==> src/rtl/fifo16_drain_pkg.sv <==
// fifo16_pkg: shared constants for the fifo16 read-side drain controller.
//   - state encoding of the control FSM (values are visible on the state port)
//   - default data/address widths and the derived FIFO depth
package fifo16_pkg;

    localparam int DATA_WIDTH_DEF = 4;
    localparam int BUF_WIDTH_DEF  = 4;

    typedef enum logic [2:0] {
        ST_RESET  = 3'd0,
        ST_INIT   = 3'd1,
        ST_IDLE   = 3'd2,
        ST_ACTIVE = 3'd3,
        ST_ERROR  = 3'd4
    } state_e;

    function automatic int fifo_depth(input int buf_width);
        return 1 << buf_width;
    endfunction

    localparam int FIFO_DEPTH = fifo_depth(BUF_WIDTH_DEF);

endpackage

==> src/rtl/fifo16_drain_if.sv <==
// fifo16_drain_if: bundles the fifo16 read port and the downstream stream.
//   fifo_empty/fifo_counter/fifo_data : fifo16 status and registered buf_out
//   fifo_rd_en                        : read strobe back to fifo16
//   data_out/valid_out/ready_in       : valid/ready stream to the next stage
// Modports: slave = the drain controller, master = the FIFO + sink side.
interface fifo16_drain_if
    import fifo16_pkg::*;
#(
    parameter int DATA_WIDTH = DATA_WIDTH_DEF,
    parameter int BUF_WIDTH  = BUF_WIDTH_DEF
);
    logic                  fifo_empty;
    logic [BUF_WIDTH:0]    fifo_counter;
    logic [DATA_WIDTH-1:0] fifo_data;
    logic                  fifo_rd_en;
    logic [DATA_WIDTH-1:0] data_out;
    logic                  valid_out;
    logic                  ready_in;

    modport slave (
        input  fifo_empty, fifo_counter, fifo_data, ready_in,
        output fifo_rd_en, data_out, valid_out
    );

    modport master (
        output fifo_empty, fifo_counter, fifo_data, ready_in,
        input  fifo_rd_en, data_out, valid_out
    );
endinterface

==> src/rtl/fifo16_drain_skid.sv <==
// fifo16_skid: 2-entry register buffer holding words read from fifo16.
//   clk, rst   : clock, async active-low reset
//   push_i     : append din_i at the tail
//   pop_i      : drop the head (caller only pops when count_o != 0)
//   head_o     : oldest entry, count_o : number of valid entries (0..2)
// A push and pop in the same cycle keeps the count and preserves order.
module fifo16_skid #(
    parameter int W = 4
) (
    input  logic         clk,
    input  logic         rst,
    input  logic         push_i,
    input  logic         pop_i,
    input  logic [W-1:0] din_i,
    output logic [W-1:0] head_o,
    output logic [1:0]   count_o
);
    logic [W-1:0] ent0_q, ent1_q;
    logic [1:0]   cnt_q;

    always_ff @(posedge clk or negedge rst) begin
        if (!rst) begin
            ent0_q <= '0;
            ent1_q <= '0;
            cnt_q  <= 2'd0;
        end else begin
            case ({push_i, pop_i})
                2'b10: begin
                    // a push into a full buffer is dropped; the read issue logic never asks for one
                    if (cnt_q == 2'd0) begin
                        ent0_q <= din_i;
                        cnt_q  <= 2'd1;
                    end else if (cnt_q == 2'd1) begin
                        ent1_q <= din_i;
                        cnt_q  <= 2'd2;
                    end
                end
                2'b01: begin
                    ent0_q <= ent1_q;
                    cnt_q  <= cnt_q - 2'd1;
                end
                2'b11: begin
                    if (cnt_q == 2'd1) begin
                        ent0_q <= din_i;
                    end else begin
                        ent0_q <= ent1_q;
                        ent1_q <= din_i;
                    end
                end
                default: ;
            endcase
        end
    end

    assign head_o  = ent0_q;
    assign count_o = cnt_q;
endmodule

==> src/rtl/fifo16_drain.sv <==
// fifo16_drain: read-side controller directly downstream of fifo16.
//   clk, rst                 : clock, async active-low reset
//   init                     : request threshold reload (IDLE -> INIT)
//   umbral_alto/umbral_bajo  : pause assert/release thresholds, latched in INIT
//   bus (slave)              : fifo16 read port + valid/ready output stream
//   pause                    : registered hysteresis back-pressure to the writer
//   error_out                : sticky occupancy error
//   state                    : current FSM state encoding
// fifo16 has one cycle of read latency, so each read is tracked by an
// in-flight flag and captured into the skid buffer on the following edge.
module fifo16_drain
    import fifo16_pkg::*;
#(
    parameter int DATA_WIDTH = DATA_WIDTH_DEF,
    parameter int BUF_WIDTH  = BUF_WIDTH_DEF
) (
    input  logic               clk,
    input  logic               rst,
    input  logic               init,
    input  logic [BUF_WIDTH:0] umbral_alto,
    input  logic [BUF_WIDTH:0] umbral_bajo,
    fifo16_drain_if.slave      bus,
    output logic               pause,
    output logic               error_out,
    output logic [2:0]         state
);
    localparam logic [BUF_WIDTH:0] DEPTH = (BUF_WIDTH+1)'(fifo_depth(BUF_WIDTH));

    state_e             state_q;
    logic [BUF_WIDTH:0] alto_q, bajo_q;
    logic               inflight_q;
    logic               pause_q, error_q;

    logic [DATA_WIDTH-1:0] head;
    logic [1:0]            skid_cnt;
    logic [1:0]            occ;
    logic                  pop, rd_en, drained, err_cond, pause_hyst;

    fifo16_skid #(.W(DATA_WIDTH)) u_skid (
        .clk     (clk),
        .rst     (rst),
        .push_i  (inflight_q),
        .pop_i   (pop),
        .din_i   (bus.fifo_data),
        .head_o  (head),
        .count_o (skid_cnt)
    );

    assign bus.valid_out = (skid_cnt != 2'd0) && (state_q != ST_ERROR);
    assign bus.data_out  = head;
    assign pop           = bus.valid_out && bus.ready_in;

    // Slots already committed: held words plus the word in flight, minus
    // the word leaving this cycle. Keeping it below 2 means the skid can
    // never overflow, while still allowing one read per clk when streaming.
    assign occ   = skid_cnt + {1'b0, inflight_q} - {1'b0, pop};
    assign rd_en = (state_q == ST_ACTIVE) && !bus.fifo_empty && (occ < 2'd2);
    assign bus.fifo_rd_en = rd_en;

    assign drained  = bus.fifo_empty && (skid_cnt == 2'd0) && !inflight_q;
    assign err_cond = (bus.fifo_counter > DEPTH) ||
                      ((state_q == ST_IDLE) && (bajo_q > alto_q));

    always_comb begin
        pause_hyst = pause_q;
        if (bus.fifo_counter >= alto_q)
            pause_hyst = 1'b1;
        else if (bus.fifo_counter <= bajo_q)
            pause_hyst = 1'b0;
    end

    always_ff @(posedge clk or negedge rst) begin
        if (!rst) begin
            state_q    <= ST_RESET;
            alto_q     <= '0;
            bajo_q     <= '0;
            inflight_q <= 1'b0;
            pause_q    <= 1'b0;
            error_q    <= 1'b0;
        end else begin
            inflight_q <= rd_en;
            if (state_q == ST_RESET) begin
                state_q <= ST_INIT;
                pause_q <= 1'b0;
            end else if (state_q == ST_ERROR || err_cond) begin
                // sticky until reset
                state_q <= ST_ERROR;
                pause_q <= 1'b1;
                error_q <= 1'b1;
            end else begin
                case (state_q)
                    ST_INIT: begin
                        alto_q  <= umbral_alto;
                        bajo_q  <= umbral_bajo;
                        pause_q <= 1'b0;
                        if (!init)
                            state_q <= ST_IDLE;
                    end
                    ST_IDLE: begin
                        if (init) begin
                            state_q <= ST_INIT;
                            pause_q <= 1'b0;
                        end else begin
                            pause_q <= pause_hyst;
                            if (!bus.fifo_empty || skid_cnt != 2'd0)
                                state_q <= ST_ACTIVE;
                        end
                    end
                    ST_ACTIVE: begin
                        // a pending init waits until everything has drained
                        if (drained && init) begin
                            state_q <= ST_INIT;
                            pause_q <= 1'b0;
                        end else begin
                            pause_q <= pause_hyst;
                            if (drained)
                                state_q <= ST_IDLE;
                        end
                    end
                    default: state_q <= ST_ERROR;
                endcase
            end
        end
    end

    assign pause     = pause_q;
    assign error_out = error_q;
    assign state     = state_q;
endmodule

==> src/flat_wrapper.sv <==
// flat-port wrapper written by rule: the top's interface ports become plain ports
module fifo16_drain_flat import fifo16_pkg::*;
#(
    parameter int DATA_WIDTH = DATA_WIDTH_DEF,
    parameter int BUF_WIDTH  = BUF_WIDTH_DEF
)
  (clk, rst, init, umbral_alto, umbral_bajo, pause, error_out, state, bus_fifo_empty, bus_fifo_counter, bus_fifo_data, bus_ready_in, bus_fifo_rd_en, bus_data_out, bus_valid_out);
  fifo16_drain_if #(.DATA_WIDTH(DATA_WIDTH), .BUF_WIDTH(BUF_WIDTH)) bus_i ();
  input  logic clk;
  input  logic rst;
  input  logic init;
  input  logic [BUF_WIDTH:0] umbral_alto;
  input  logic [BUF_WIDTH:0] umbral_bajo;
  output logic pause;
  output logic error_out;
  output logic [2:0] state;
  input wire logic [$bits(bus_i.fifo_empty)-1:0] bus_fifo_empty;
  input wire logic [$bits(bus_i.fifo_counter)-1:0] bus_fifo_counter;
  input wire logic [$bits(bus_i.fifo_data)-1:0] bus_fifo_data;
  input wire logic [$bits(bus_i.ready_in)-1:0] bus_ready_in;
  output wire logic [$bits(bus_i.fifo_rd_en)-1:0] bus_fifo_rd_en;
  output wire logic [$bits(bus_i.data_out)-1:0] bus_data_out;
  output wire logic [$bits(bus_i.valid_out)-1:0] bus_valid_out;
  assign bus_i.fifo_empty = bus_fifo_empty;
  assign bus_i.fifo_counter = bus_fifo_counter;
  assign bus_i.fifo_data = bus_fifo_data;
  assign bus_i.ready_in = bus_ready_in;
  assign bus_fifo_rd_en = bus_i.fifo_rd_en;
  assign bus_data_out = bus_i.data_out;
  assign bus_valid_out = bus_i.valid_out;
  fifo16_drain #(.DATA_WIDTH(DATA_WIDTH), .BUF_WIDTH(BUF_WIDTH)) u_core (.clk(clk), .rst(rst), .init(init), .umbral_alto(umbral_alto), .umbral_bajo(umbral_bajo), .bus(bus_i), .pause(pause), .error_out(error_out), .state(state));
endmodule
==> config.mk <==
export PLATFORM = ihp-sg13g2
export DESIGN_NAME = fifo16_drain_flat
export DESIGN_NICKNAME = d
export VERILOG_FILES = /design/src/rtl/fifo16_drain_pkg.sv /design/src/rtl/fifo16_drain_if.sv /design/src/rtl/fifo16_drain_skid.sv /design/src/rtl/fifo16_drain.sv /design/src/flat_wrapper.sv
export SDC_FILE = /design/constraint.sdc
export NUM_CORES = 1
export LEC_CHECK = 0
export ABC_AREA = 1
export BUFFER_PORTS_ARGS = -buffer_cell sg13g2_buf_2
export CAP_MARGIN = 20
export CELL_PAD_IN_SITES_DETAIL_PLACEMENT = 0
export CELL_PAD_IN_SITES_GLOBAL_PLACEMENT = 1
export CORE_ASPECT_RATIO = 1.25
export CORE_MARGIN = 22
export CORE_UTILIZATION = 43
export CTS_CLUSTER_DIAMETER = 120
export DETAILED_ROUTE_END_ITERATION = 10
export GPL_TIMING_DRIVEN = 0
export PLACE_DENSITY = 0.86
export REMOVE_ABC_BUFFERS = 1
export SYNTH_ARGS = -nofsm -noshare
export SYNTH_HDL_FRONTEND = slang
export SYNTH_HIERARCHICAL = 1
export SYNTH_SLANG_ARGS = --single-unit
==> constraint.sdc <==
create_clock -name clk -period 1.1 [get_ports clk]
set_input_delay 0 -clock clk [delete_from_list [all_inputs] [get_ports clk]]
set_output_delay 0 -clock clk [all_outputs]
set_load 0.03 [all_outputs]
==> results.yml, run 1 <==
sta:
  worst_slew_pin_slew_ns: 0.277
  fin_worst_skew_ns: 0.00109
  finalMaxSlewViolations: 0
  finalWorstSetupSlack_ns: -0.140
  time_the_final_worst_path_needs_with_i_o_delays_and_setup_ns: 1.24
  period_share_pct: 113
  fmax_ghz: 0.806
  timing.max_slew.rel_slack_pct: 88.9
  finalSetupViolCount: 16
  number_of_max_fanout_violations_in_the_final_report: 0
  finalHoldViolCount: 0
  setup_tns_ns: -0.657
  rsz0062_at_grt: "yes"
placement:
  dp.final_hpwl_microns: 4840
  place.port_buffers: 34
  gp_routability_congestion: 0.493
  dp_cells: 274
  preCtsSetupSlack_ns: -0.410
yosys:
  synthTopCellsByArea: "dfrbpq_1 41%, nand2_1 13%, nand3_1 6.7%, nor2_1 6.0%, a21oi_2 4.7%"
  syn_inst: 232
  synth.most_common_cell: "nand2_1"
  portion_of_the_post_synthesis_area_used_by_sequential_elements_pct: 40.8
  ys_ff_latch: 26
  syn-mean-instance-area_sq_um: 13.5
  synth_top_flop_cell: "dfrbpq_1"
  yosys_warnings: 5
  netlist.area_leader.share_pct: 40.8
  synth_cell_types: 25
  synth_commonest_cells: "57 x nand2_1, 26 x dfrbpq_1, 26 x nor2_1"
  synthesis.area_sq_mm: 0.00312
  netlist.top_cell.by_area: "dfrbpq_1"
global_routing:
  number_of_antenna_violations_at_the_first_check_in_global_routing: 0
  via_count_of_the_first_global_routing_pass: 1763
  largest_net_degree_at_the_start_of_global_routing: 9
  globalRouteTotalUtil_pct: 5.94
  grt_first_pass_wirelength_microns: 11100
  total_gr_overflow: 0
finish:
  fill_cells: 400
  stdcell_count: 324
  layout_cell_share_with_drive_strength_beyond_1_pct: 43.5
  syn_to_final_growth_pct: 41.2
  multi_input_comb_area_sq_mm: 0.00169
  ff_latch_area_sq_mm: 0.00129
  antennaDiodeCount: 0
  finish.net_count: 348
die:
  nWellTaps: 0
  fp.coreArea_sq_mm: 0.00717
  chipWidth_microns: 120
  cell_rows: 25
  die_area_sq_mm: 0.0167
  start_util_pct: 43.5
  num_io_pins: 35
  die_y_microns: 139
route:
  drt_iter0_drc: 137
  avgRoutedWirePerCell_microns: 22.4
  drt.antenna.violating_nets: 0
  drt-pass1-iter-count: 4
  drt_drc_violations_left: 0
  detail_route.vias_per_cell: 5.59
  drt-total-wl_microns: 7270
  number_of_vias_in_the_routed_layout: 1812
clock_tree:
  cts_tree: "done"
  ctsRootBufferMaster: "buf_4"
  cts.sink_count: 26
  worst_setup_hold_path_clk_slew_ns: 0.05
  cts.htree.levels: 2
  clk-insertion-delay-late_ns: 0.20
  cts_inserted_buffers: 5
  cts_max_path_buffers: 2
power_and_ir_drop:
  powerDensity_mw_per_mm2: 864
  max-vdd-ir-drop_mv: 8.68
  p_leak_nw: 205
worst_setup_path:
  timing.setup.critical_path_class: "reg -> out"
  critical_path.max_stage_delay_ns: 0.22
  worst_path_most_repeated_cell: "xnor2_1"
  worstReg2RegStart: "u_core/alto_q[1]"
  crit_path_max_fanout: 3
  worstRegToRegCells: 15
  worstPathArrival_ns: 1.24
  setup.reg_to_reg.worst_slack_ns: -0.06
  setup.worst_path.start: "u_core/u_skid/count_o[0]"
  slowest_stage: "dfrbpq_2"
  cp.required_ns: 1.10
  worstPathCellList: "inv_4 -> a22oi_1 -> nand2_2 -> xnor2_1 -> nand2_1 -> xnor2_1 -> nor4_2 -> buf_2"
  endpoint: "bus_fifo_rd_en"
  timing.rr.end: "u_core/state[0]"
  worstSetupStartpointType: "register"
  critPathCaptureType: "output port"
min_path:
  holdCritPathClass: "in -> reg"
run:
  max_cap_viol: 0
outcome:
  failing_checks: "setup timing"
  outcome: "complete, but fails checks"
## final cells by class
| cell class | instances | area share (%) |
|---|---|---|
| Multi-Input combinational cell | 169 | 38.3 |
| Clock buffer | 5 | 1.65 |
| Sequential cell | 26 | 29.3 |
| Timing Repair Buffer | 89 | 24.5 |
| Inverter | 33 | 5.97 |
| Clock inverter | 2 | 0.247 |
## registers in the layout, summed over array words and instances (netlist names), 2 cells and up
register,cells
u_core/alto_q,5
u_core/bajo_q,5
u_core/u_skid/ent1_q,4
u_core/u_skid/head_o,4
u_core/state,3
u_core/u_skid/count_o,2
## power breakdown
group	switching (mW)	internal, mW
logic	0.843	0.727
clock network	0.225	0.174
registers	0.168	1.67
total	1.24	2.57
## cells by family after synthesis
| group | share of synthesized area (%) |
|---|---|
| AOI/OAI and AO/OA | 12.5 |
| xor gates and xnor gates | 2.33 |
| buffers and inverters | 10.7 |
| DFF | 40.8 |
| muxes | 0.581 |
| and+or+nand+nor | 33.1 |
## layer usage
layer   up-vias  wire length [microns]  track usage (%)
Metal1      961                      -                -
Metal5        -                      0                0
Metal4        0                    429                0
Metal3       64                   2620             7.91
Metal2      787                   4220             16.9
## timing repair
| action | 4_1_cts | 5_1_grt |
|---|---|---|
| setup endpoints to repair | 24 | 25 |
| hold endpoints to repair | 11 | 0 |
| pin swaps | 12 | 10 |
| resized for setup | 72 | 28 |
| setup buffers | 24 | 12 |
| hold buffers | 11 | 0 |
## layout by cell type, fill, tap and decap left out, drive strengths merged
cell type and count:
buf 83, a22oi 8, a21oi 18, inv 35, nand4 3, o21ai 8
nand3b 1, dlygate4sd3 11, dfrbpq 26, nand3 23, nor4 1, a21o 1
mux2 1, nand2b 4, xnor2 5, nand2 61, nor3 4, nor2 28
nor2b 3
## metrics by stage
step	util, %	cell area [sq um]	hold WS, ns	total power, mW
2_1_floorplan	-	3010	0.0899	2.59
3_3_place_gp	46.3	3310	0.152	2.89
3_5_place_dp	47.5	3400	0.148	2.93
4_1_cts	58.8	4220	0.0745	3.72
5_1_grt	61.5	4410	0.0889	4.01
6_report	61.5	4410	0.0735	3.81
## how the worst min path moves through the flow
stage,from,endpoint,slack (ns),depth (start not counted)
3_5_place_dp,bus_fifo_empty,u_core/inflight_q,0.15,2
2_1_floorplan,bus_fifo_empty,bus_fifo_rd_en,0.09,1
3_3_place_gp,bus_fifo_empty,u_core/inflight_q,0.15,2
4_1_cts,bus_fifo_data[0],u_core/u_skid/ent1_q[0],0.07,4
5_1_grt,bus_fifo_data[0],u_core/u_skid/ent1_q[0],0.09,4
6_report,bus_fifo_data[0],u_core/u_skid/ent1_q[0],0.07,4
## worst max-delay path, delay by kind of cell, from the launching register on
| family | cells | cell delay (ns) |
|---|---|---|
| AOI/OAI and AO/OA | 1 | 0.13 |
| xor gates and xnor gates | 2 | 0.21 |
| DFF | 1 | 0.22 |
| buffers and inverters | 2 | 0.18 |
| and+or+nand+nor | 3 | 0.31 |
No activity file was read; power rests on OpenSTA's default activity.
==> inputs of run 2 (changes only) <==
--- a/config.mk
+++ b/config.mk
@@ -6,7 +6,7 @@
 export NUM_CORES = 1
 export LEC_CHECK = 0
 export ABC_AREA = 1
-export BUFFER_PORTS_ARGS = -buffer_cell sg13g2_buf_2
+export BUFFER_PORTS_ARGS = -buffer_cell sg13g2_buf_4
 export CAP_MARGIN = 20
 export CELL_PAD_IN_SITES_DETAIL_PLACEMENT = 0
 export CELL_PAD_IN_SITES_GLOBAL_PLACEMENT = 1
==> run 2 against run 1 <==
  * The flow still finishes with violations (setup timing)
  * Non-clock buffer count grew 16
  * Total power grew 2.1%
  * Flip-flop and latch count is the same
  * Sequential power is essentially flat
  * Final cell count grew 4.9%
  * Combinational power grew 6%
  * Critical path depth is the same
  * Via count grew 5.6%
  * Cell area grew 4.9%
  * Highest routed layer is now Metal5
  * Core utilization grew 3.0 points
  * Largest power group unchanged
==> results.yml, run 2 (synthesis gave the netlist of run 1 again) <==
sta:
  fin_worst_skew_ns: 0.00633
  hold_ws_ns: 0.0601
  fmax_ghz: 0.786
  finalMaxSlewViolations: 0
  setup_tns_ns: -1.50
  timing.max_slew.rel_slack_pct: 89.2
  finalWorstSetupSlack_ns: -0.173
  period_share_pct: 116
  time_the_final_worst_path_needs_with_i_o_delays_and_setup_ns: 1.27
  worst_slew_pin_slew_ns: 0.272
  rsz0062_at_grt: "yes"
  number_of_max_fanout_violations_in_the_final_report: 0
  finalHoldViolCount: 0
  finalSetupViolCount: 23
worst_setup_path:
  crit_path_max_fanout: 5
  critPathCaptureType: "output port"
  critical_path.max_stage_delay_ns: 0.22
  timing.setup.critical_path_class: "reg -> out"
  worstPathArrival_ns: 1.27
  slowest_stage: "dfrbpq_2"
  worstPathCellList: "nor2_2 -> a22oi_1 -> nand2_2 -> xnor2_1 -> nand2_1 -> xnor2_1 -> nor4_2 -> buf_4"
  worstSetupStartpointType: "register"
  cp.required_ns: 1.10
  worst_path_most_repeated_cell: "xnor2_1"
finish:
  finish.net_count: 364
  largestRegisters: "u_core/alto_q: 5 flops, u_core/bajo_q: 5 flops"
  post_layout_util_pct: 64.5
  stdcell_count: 340
  fill_cells: 376
  layout_cell_share_with_drive_strength_beyond_1_pct: 37.1
  layout_common_cells: "46 x buf_1, 43 x nand2_1, 39 x buf_4, 23 x nand3_1, 18 x nand2_2"
  final_common_cell: "buf_1"
  syn_to_final_growth_pct: 48.1
  finish.instance_area_sq_mm: 0.00462
  antennaDiodeCount: 0
placement:
  gp_routability_congestion: 0.493
  dp_cells: 274
  place.port_buffers: 34
  postPlaceCellArea_sq_mm: 0.00359
  dp.final_hpwl_microns: 4840
  preCtsSetupSlack_ns: -0.406
route:
  drt_iter0_drc: 141
  avgRoutedWirePerCell_microns: 21.1
  drt.antenna.violating_nets: 0
  number_of_vias_in_the_routed_layout: 1914
  detail_route.vias_per_cell: 5.63
  drt_drc_violations_left: 0
  drt-total-wl_microns: 7170
  drt-pass1-iter-count: 4
power_and_ir_drop:
  powerDensity_mw_per_mm2: 841
  share_clk_of_total_power_pct: 10.0
  max-vdd-ir-drop_mv: 5.53
  seqPwrFrac_pct: 47.2
  p_leak_nw: 196
  power_switching_mw: 1.25
  sw_frac_of_total_pct: 32.3
  p_int_mw: 2.63
  total_power_mw: 3.89
  share_comb_of_total_power_pct: 42.9
run:
  max_cap_viol: 0
outcome:
  failing_checks: "setup timing"
  outcome: "complete, but fails checks"
clock_tree:
  cts.htree.levels: 2
  cts_tree: "done"
  cts_inserted_buffers: 5
  worst_setup_hold_path_clk_slew_ns: 0.05
  cts_max_path_buffers: 2
  cts.sink_count: 26
  clk-insertion-delay-late_ns: 0.20
  ctsRootBufferMaster: "buf_4"
global_routing:
  globalRouteTotalUtil_pct: 5.60
  grt_first_pass_wirelength_microns: 10500
  number_of_antenna_violations_at_the_first_check_in_global_routing: 0
  total_gr_overflow: 0
  via_count_of_the_first_global_routing_pass: 1754
  largest_net_degree_at_the_start_of_global_routing: 9
die:
  fp.coreArea_sq_mm: 0.00717
  chipWidth_microns: 120
  start_util_pct: 43.5
  die_y_microns: 139
  die_area_sq_mm: 0.0167
  num_io_pins: 35
  nWellTaps: 0
  cell_rows: 25
min_path:
  holdCritPathClass: "in -> reg"
-- run 2: power by group through the flow --
stage	Combinational [mW]	Sequential, mW	Clock [mW]
after detailed placement	1.19	1.82	0
after CTS	1.45	1.84	0.398
after global routing	1.81	1.85	0.439
after floorplan	0.686	1.90	0
final	1.67	1.83	0.387
after global placement	1.12	1.86	0
-- run 2: critical path: cells and delay by family, from the launching register on --
kind,cells,cell delay [ns]
and+or+nand+nor,4,0.35
DFF,1,0.22
xor gates and xnor gates,2,0.21
buffers and inverters,1,0.15
AOI/OAI and AO/OA,1,0.14
-- run 2: path summary, 6_finish.rpt --
path | depth (start not counted) | slack (ns) | start | to
max in group asynchronous | 3 | 0.69 | rst | u_core/alto_q[1]
worst min-delay path | 5 | 0.06 | init | u_core/state[0]
worst max-delay path | 8 | -0.17 | u_core/state[1] | bus_fifo_rd_en
min in group asynchronous | 3 | 0.28 | rst | u_core/u_skid/count_o[0]
worst min register to register | 1 | 0.30 | u_core/error_out | u_core/error_out
worst max register to register | 11 | -0.14 | u_core/state[1] | u_core/bajo_q[0]
-- run 2: repair_timing --
| item | 4_1_cts | 5_1_grt |
|---|---|---|
| resized for setup | 53 | 28 |
| gates cloned | 0 | 0 |
| pin swaps | 10 | 13 |
| hold endpoints to repair | 11 | 0 |
| setup endpoints to repair | 24 | 26 |
| hold buffers | 11 | 0 |
| setup buffers | 23 | 32 |
-- run 2: cell type report --
class                           count  area (sq um)  area share, %
Sequential cell                    26          1290           27.9
Clock inverter                      2          10.9          0.236
Timing Repair Buffer              105          1350           29.3
Multi-Input combinational cell    169          1640           35.6
Clock buffer                        5          72.6           1.57
Inverter                           33           252           5.46
-- run 2: metal layers --
layer,share of wire [%],vias to the layer above,track usage (%),wire length [microns]
Metal1,-,991,-,-
Metal2,57,835,15.4,4060
Metal3,37,86,7.85,2660
Metal4,6.2,2,0,446
Metal5,0.17,-,0,12
==> inputs of run 3 (changes only) <==
--- a/config.mk
+++ b/config.mk
@@ -5,18 +5,17 @@
 export SDC_FILE = /design/constraint.sdc
 export NUM_CORES = 1
 export LEC_CHECK = 0
-export ABC_AREA = 1
 export BUFFER_PORTS_ARGS = -buffer_cell sg13g2_buf_4
 export CAP_MARGIN = 20
 export CELL_PAD_IN_SITES_DETAIL_PLACEMENT = 0
 export CELL_PAD_IN_SITES_GLOBAL_PLACEMENT = 1
 export CORE_ASPECT_RATIO = 1.25
 export CORE_MARGIN = 22
-export CORE_UTILIZATION = 43
+export CORE_UTILIZATION = 44
 export CTS_CLUSTER_DIAMETER = 120
 export DETAILED_ROUTE_END_ITERATION = 10
 export GPL_TIMING_DRIVEN = 0
-export PLACE_DENSITY = 0.86
+export PLACE_DENSITY = 0.87
 export REMOVE_ABC_BUFFERS = 1
 export SYNTH_ARGS = -nofsm -noshare
 export SYNTH_HDL_FRONTEND = slang
==> run 3 against run 2 <==
  * The run still ends with setup timing unresolved
  * Area after synthesis decreased by 11%
  * Global-route usage grew 0.26 points
  * Clock skew about the same
  * Non-clock buffer count shrank 25
  * Critical endpoint is now u_core/u_skid/ent1_q[2]
  * Largest cell class unchanged
  * Highest routed layer is now Metal4
==> results.yml, run 3 <==
route:
  drt-pass1-iter-count: 4
  drt-total-wl_microns: 6260
  drt.antenna.violating_nets: 0
  avgRoutedWirePerCell_microns: 25.2
  drt_drc_violations_left: 0
  drt_iter0_drc: 81
  detail_route.vias_per_cell: 6.11
  number_of_vias_in_the_routed_layout: 1516
clock_tree:
  cts_tree: "done"
  cts_inserted_buffers: 5
  worst_setup_hold_path_clk_slew_ns: 0.05
  cts_max_path_buffers: 2
  ctsRootBufferMaster: "buf_4"
  clk-insertion-delay-late_ns: 0.20
  cts.sink_count: 26
  cts.htree.levels: 2
sta:
  time_the_final_worst_path_needs_with_i_o_delays_and_setup_ns: 1.11
  rsz0062_at_grt: "yes"
  finalMaxSlewViolations: 0
  number_of_max_fanout_violations_in_the_final_report: 0
  finalWorstSetupSlack_ns: -0.00754
  timing.max_slew.rel_slack_pct: 90.2
  fmax_ghz: 0.903
  finalSetupViolCount: 5
  period_share_pct: 101
  worst_slew_pin_slew_ns: 0.246
  hold_ws_ns: 0.00988
  finalHoldViolCount: 0
  fin_worst_skew_ns: 0.00645
die:
  start_util_pct: 45.2
  nWellTaps: 0
  die_y_microns: 133
  fp.coreArea_sq_mm: 0.00613
  num_io_pins: 35
  chipWidth_microns: 115
  die_area_sq_mm: 0.0153
  cell_rows: 23
placement:
  postPlaceCellArea_sq_mm: 0.00331
  dp_cells: 207
  dp.final_hpwl_microns: 4670
  place.port_buffers: 34
  gp_routability_congestion: 0.513
  preCtsSetupSlack_ns: -0.589
power_and_ir_drop:
  seqPwrFrac_pct: 71.1
  p_leak_nw: 171
  p_int_mw: 1.49
  power_switching_mw: 0.253
  total_power_mw: 1.74
  sw_frac_of_total_pct: 14.5
  share_clk_of_total_power_pct: 22.0
  share_comb_of_total_power_pct: 6.8
  powerDensity_mw_per_mm2: 452
  max-vdd-ir-drop_mv: 5.64
global_routing:
  number_of_antenna_violations_at_the_first_check_in_global_routing: 0
  grt_first_pass_wirelength_microns: 9770
  largest_net_degree_at_the_start_of_global_routing: 9
  total_gr_overflow: 0
  globalRouteTotalUtil_pct: 5.86
  via_count_of_the_first_global_routing_pass: 1472
finish:
  ff_latch_area_sq_mm: 0.00129
  layout_common_cells: "40 x buf_4, 28 x buf_1, 23 x nand2b_1, 19 x dfrbpq_1, 18 x mux2_1"
  fill_cells: 316
  stdcell_count: 248
  largestRegisters: "u_core/alto_q: 5 flops, u_core/bajo_q: 5 flops"
  final_common_cell: "buf_4"
  antennaDiodeCount: 0
  finish.instance_area_sq_mm: 0.00385
  syn_to_final_growth_pct: 38.7
  finish.net_count: 272
  multi_input_comb_area_sq_mm: 0.00143
  layout_cell_share_with_drive_strength_beyond_1_pct: 25.8
worst_setup_path:
  worstSetupStartpointType: "register"
  setup.reg_to_reg.worst_slack_ns: -0.008
  critPathCaptureType: "register"
  worstPathArrival_ns: 1.19
  crit_path_max_fanout: 6
  timing.setup.critical_path_class: "reg -> reg"
  cp.required_ns: 1.18
  worstRegToRegCells: 8
yosys:
  netlist.top_cell.by_area: "dfrbpq_1"
  syn-mean-instance-area_sq_um: 16.9
  syn_inst: 164
  synthTopCellsByArea: "dfrbpq_1 46%, mux2_1 12%, nand2b_1 7.8%, o21ai_1 4.6%, nor2b_1 3.6%"
  synth_top_flop_cell: "dfrbpq_1"
  ys_ff_latch: 26
  portion_of_the_post_synthesis_area_used_by_sequential_elements_pct: 45.9
  netlist.area_leader.share_pct: 45.9
  synth_cell_types: 28
  yosys_warnings: 5
  synth.most_common_cell: "dfrbpq_1"
  synth_commonest_cells: "26 x dfrbpq_1, 24 x nand2b_1, 18 x mux2_1"
  synthesis.area_sq_mm: 0.00277
run:
  max_cap_viol: 0
outcome:
  outcome: "complete, but fails checks"
  failing_checks: "setup timing"
min_path:
  holdCritPathClass: "in -> reg"
  hold_depth: 2
## run 3: path summary, 6_finish.rpt
path	startpoint	end
worst max register to register	u_core/state[0]	u_core/u_skid/ent1_q[2]
worst min-delay path	bus_fifo_data[0]	u_core/u_skid/ent1_q[0]
worst max-delay path	u_core/state[0]	u_core/u_skid/ent1_q[2]
worst min register to register	u_core/error_out	u_core/error_out
max in group asynchronous	rst	u_core/alto_q[4]
min in group asynchronous	rst	u_core/inflight_q
## run 3: timing repair
action / CTS / global route
endpoints found under the hold margin: 12 / 2
resized for setup: 18 / 10
setup endpoints to repair: 14 / 15
setup buffers: 11 / 13
pin swaps: 7 / 8
hold buffers: 11 / 2
## run 3: layout make-up
| cell class | count | share of cell area [%] |
|---|---|---|
| multi-input combinational | 126 | 37.2 |
| sequential | 26 | 33.4 |
| timing repair buffer | 80 | 25.7 |
| clock buffer | 5 | 1.89 |
| inverter | 9 | 1.46 |
| clock inverter | 2 | 0.283 |
## run 3: cell families after synthesis
logic type,after synthesis,synth area share [%]
compound gates,36,13.6
xor+xnor,1,0.523
mux,20,13.2
flops,26,45.9
simple gates,69,23.4
buf+inv,12,3.40
## run 3: through the flow
step	util (%)	setup TNS [ns]
finish	62.7	-0.0296
global route	62.7	-0.831
CTS	60.9	-0.161
detailed placement	53.9	-5.62
global placement	52.5	-6.71
floorplan	-	-6.21
## run 3: per-layer routing
| metal | vias to the layer above | wire [microns] | global-route usage, % | part of all wire [%] |
|---|---|---|---|---|
| Metal1 | 775 | - | - | - |
| Metal2 | 689 | 3680 | 16.2 | 59 |
| Metal3 | 52 | 2310 | 8.10 | 37 |
| Metal4 | 0 | 269 | 0.0312 | 4.3 |
| Metal5 | - | 0 | 0 | 0 |
## run 3: critical path, stage by stage (launching register included)
cell and delay, ns:
dfrbpq_2 0.21, nor2_2 0.08, a21oi_2 0.08, nand2_2 0.06
inv_4 0.04, buf_8 0.08, nand2b_1 0.09, mux2_2 0.20
mux2_1 0.15
## run 3: power groups by stage
stage                     logic, mW  clock network [mW]  registers, mW
after detailed placement     0.0876                   0           1.25
after global routing          0.126               0.430           1.23
after CTS                     0.113               0.397           1.24
after floorplan              0.0167                   0           1.25
after global placement       0.0808                   0           1.25
final                         0.119               0.383           1.24
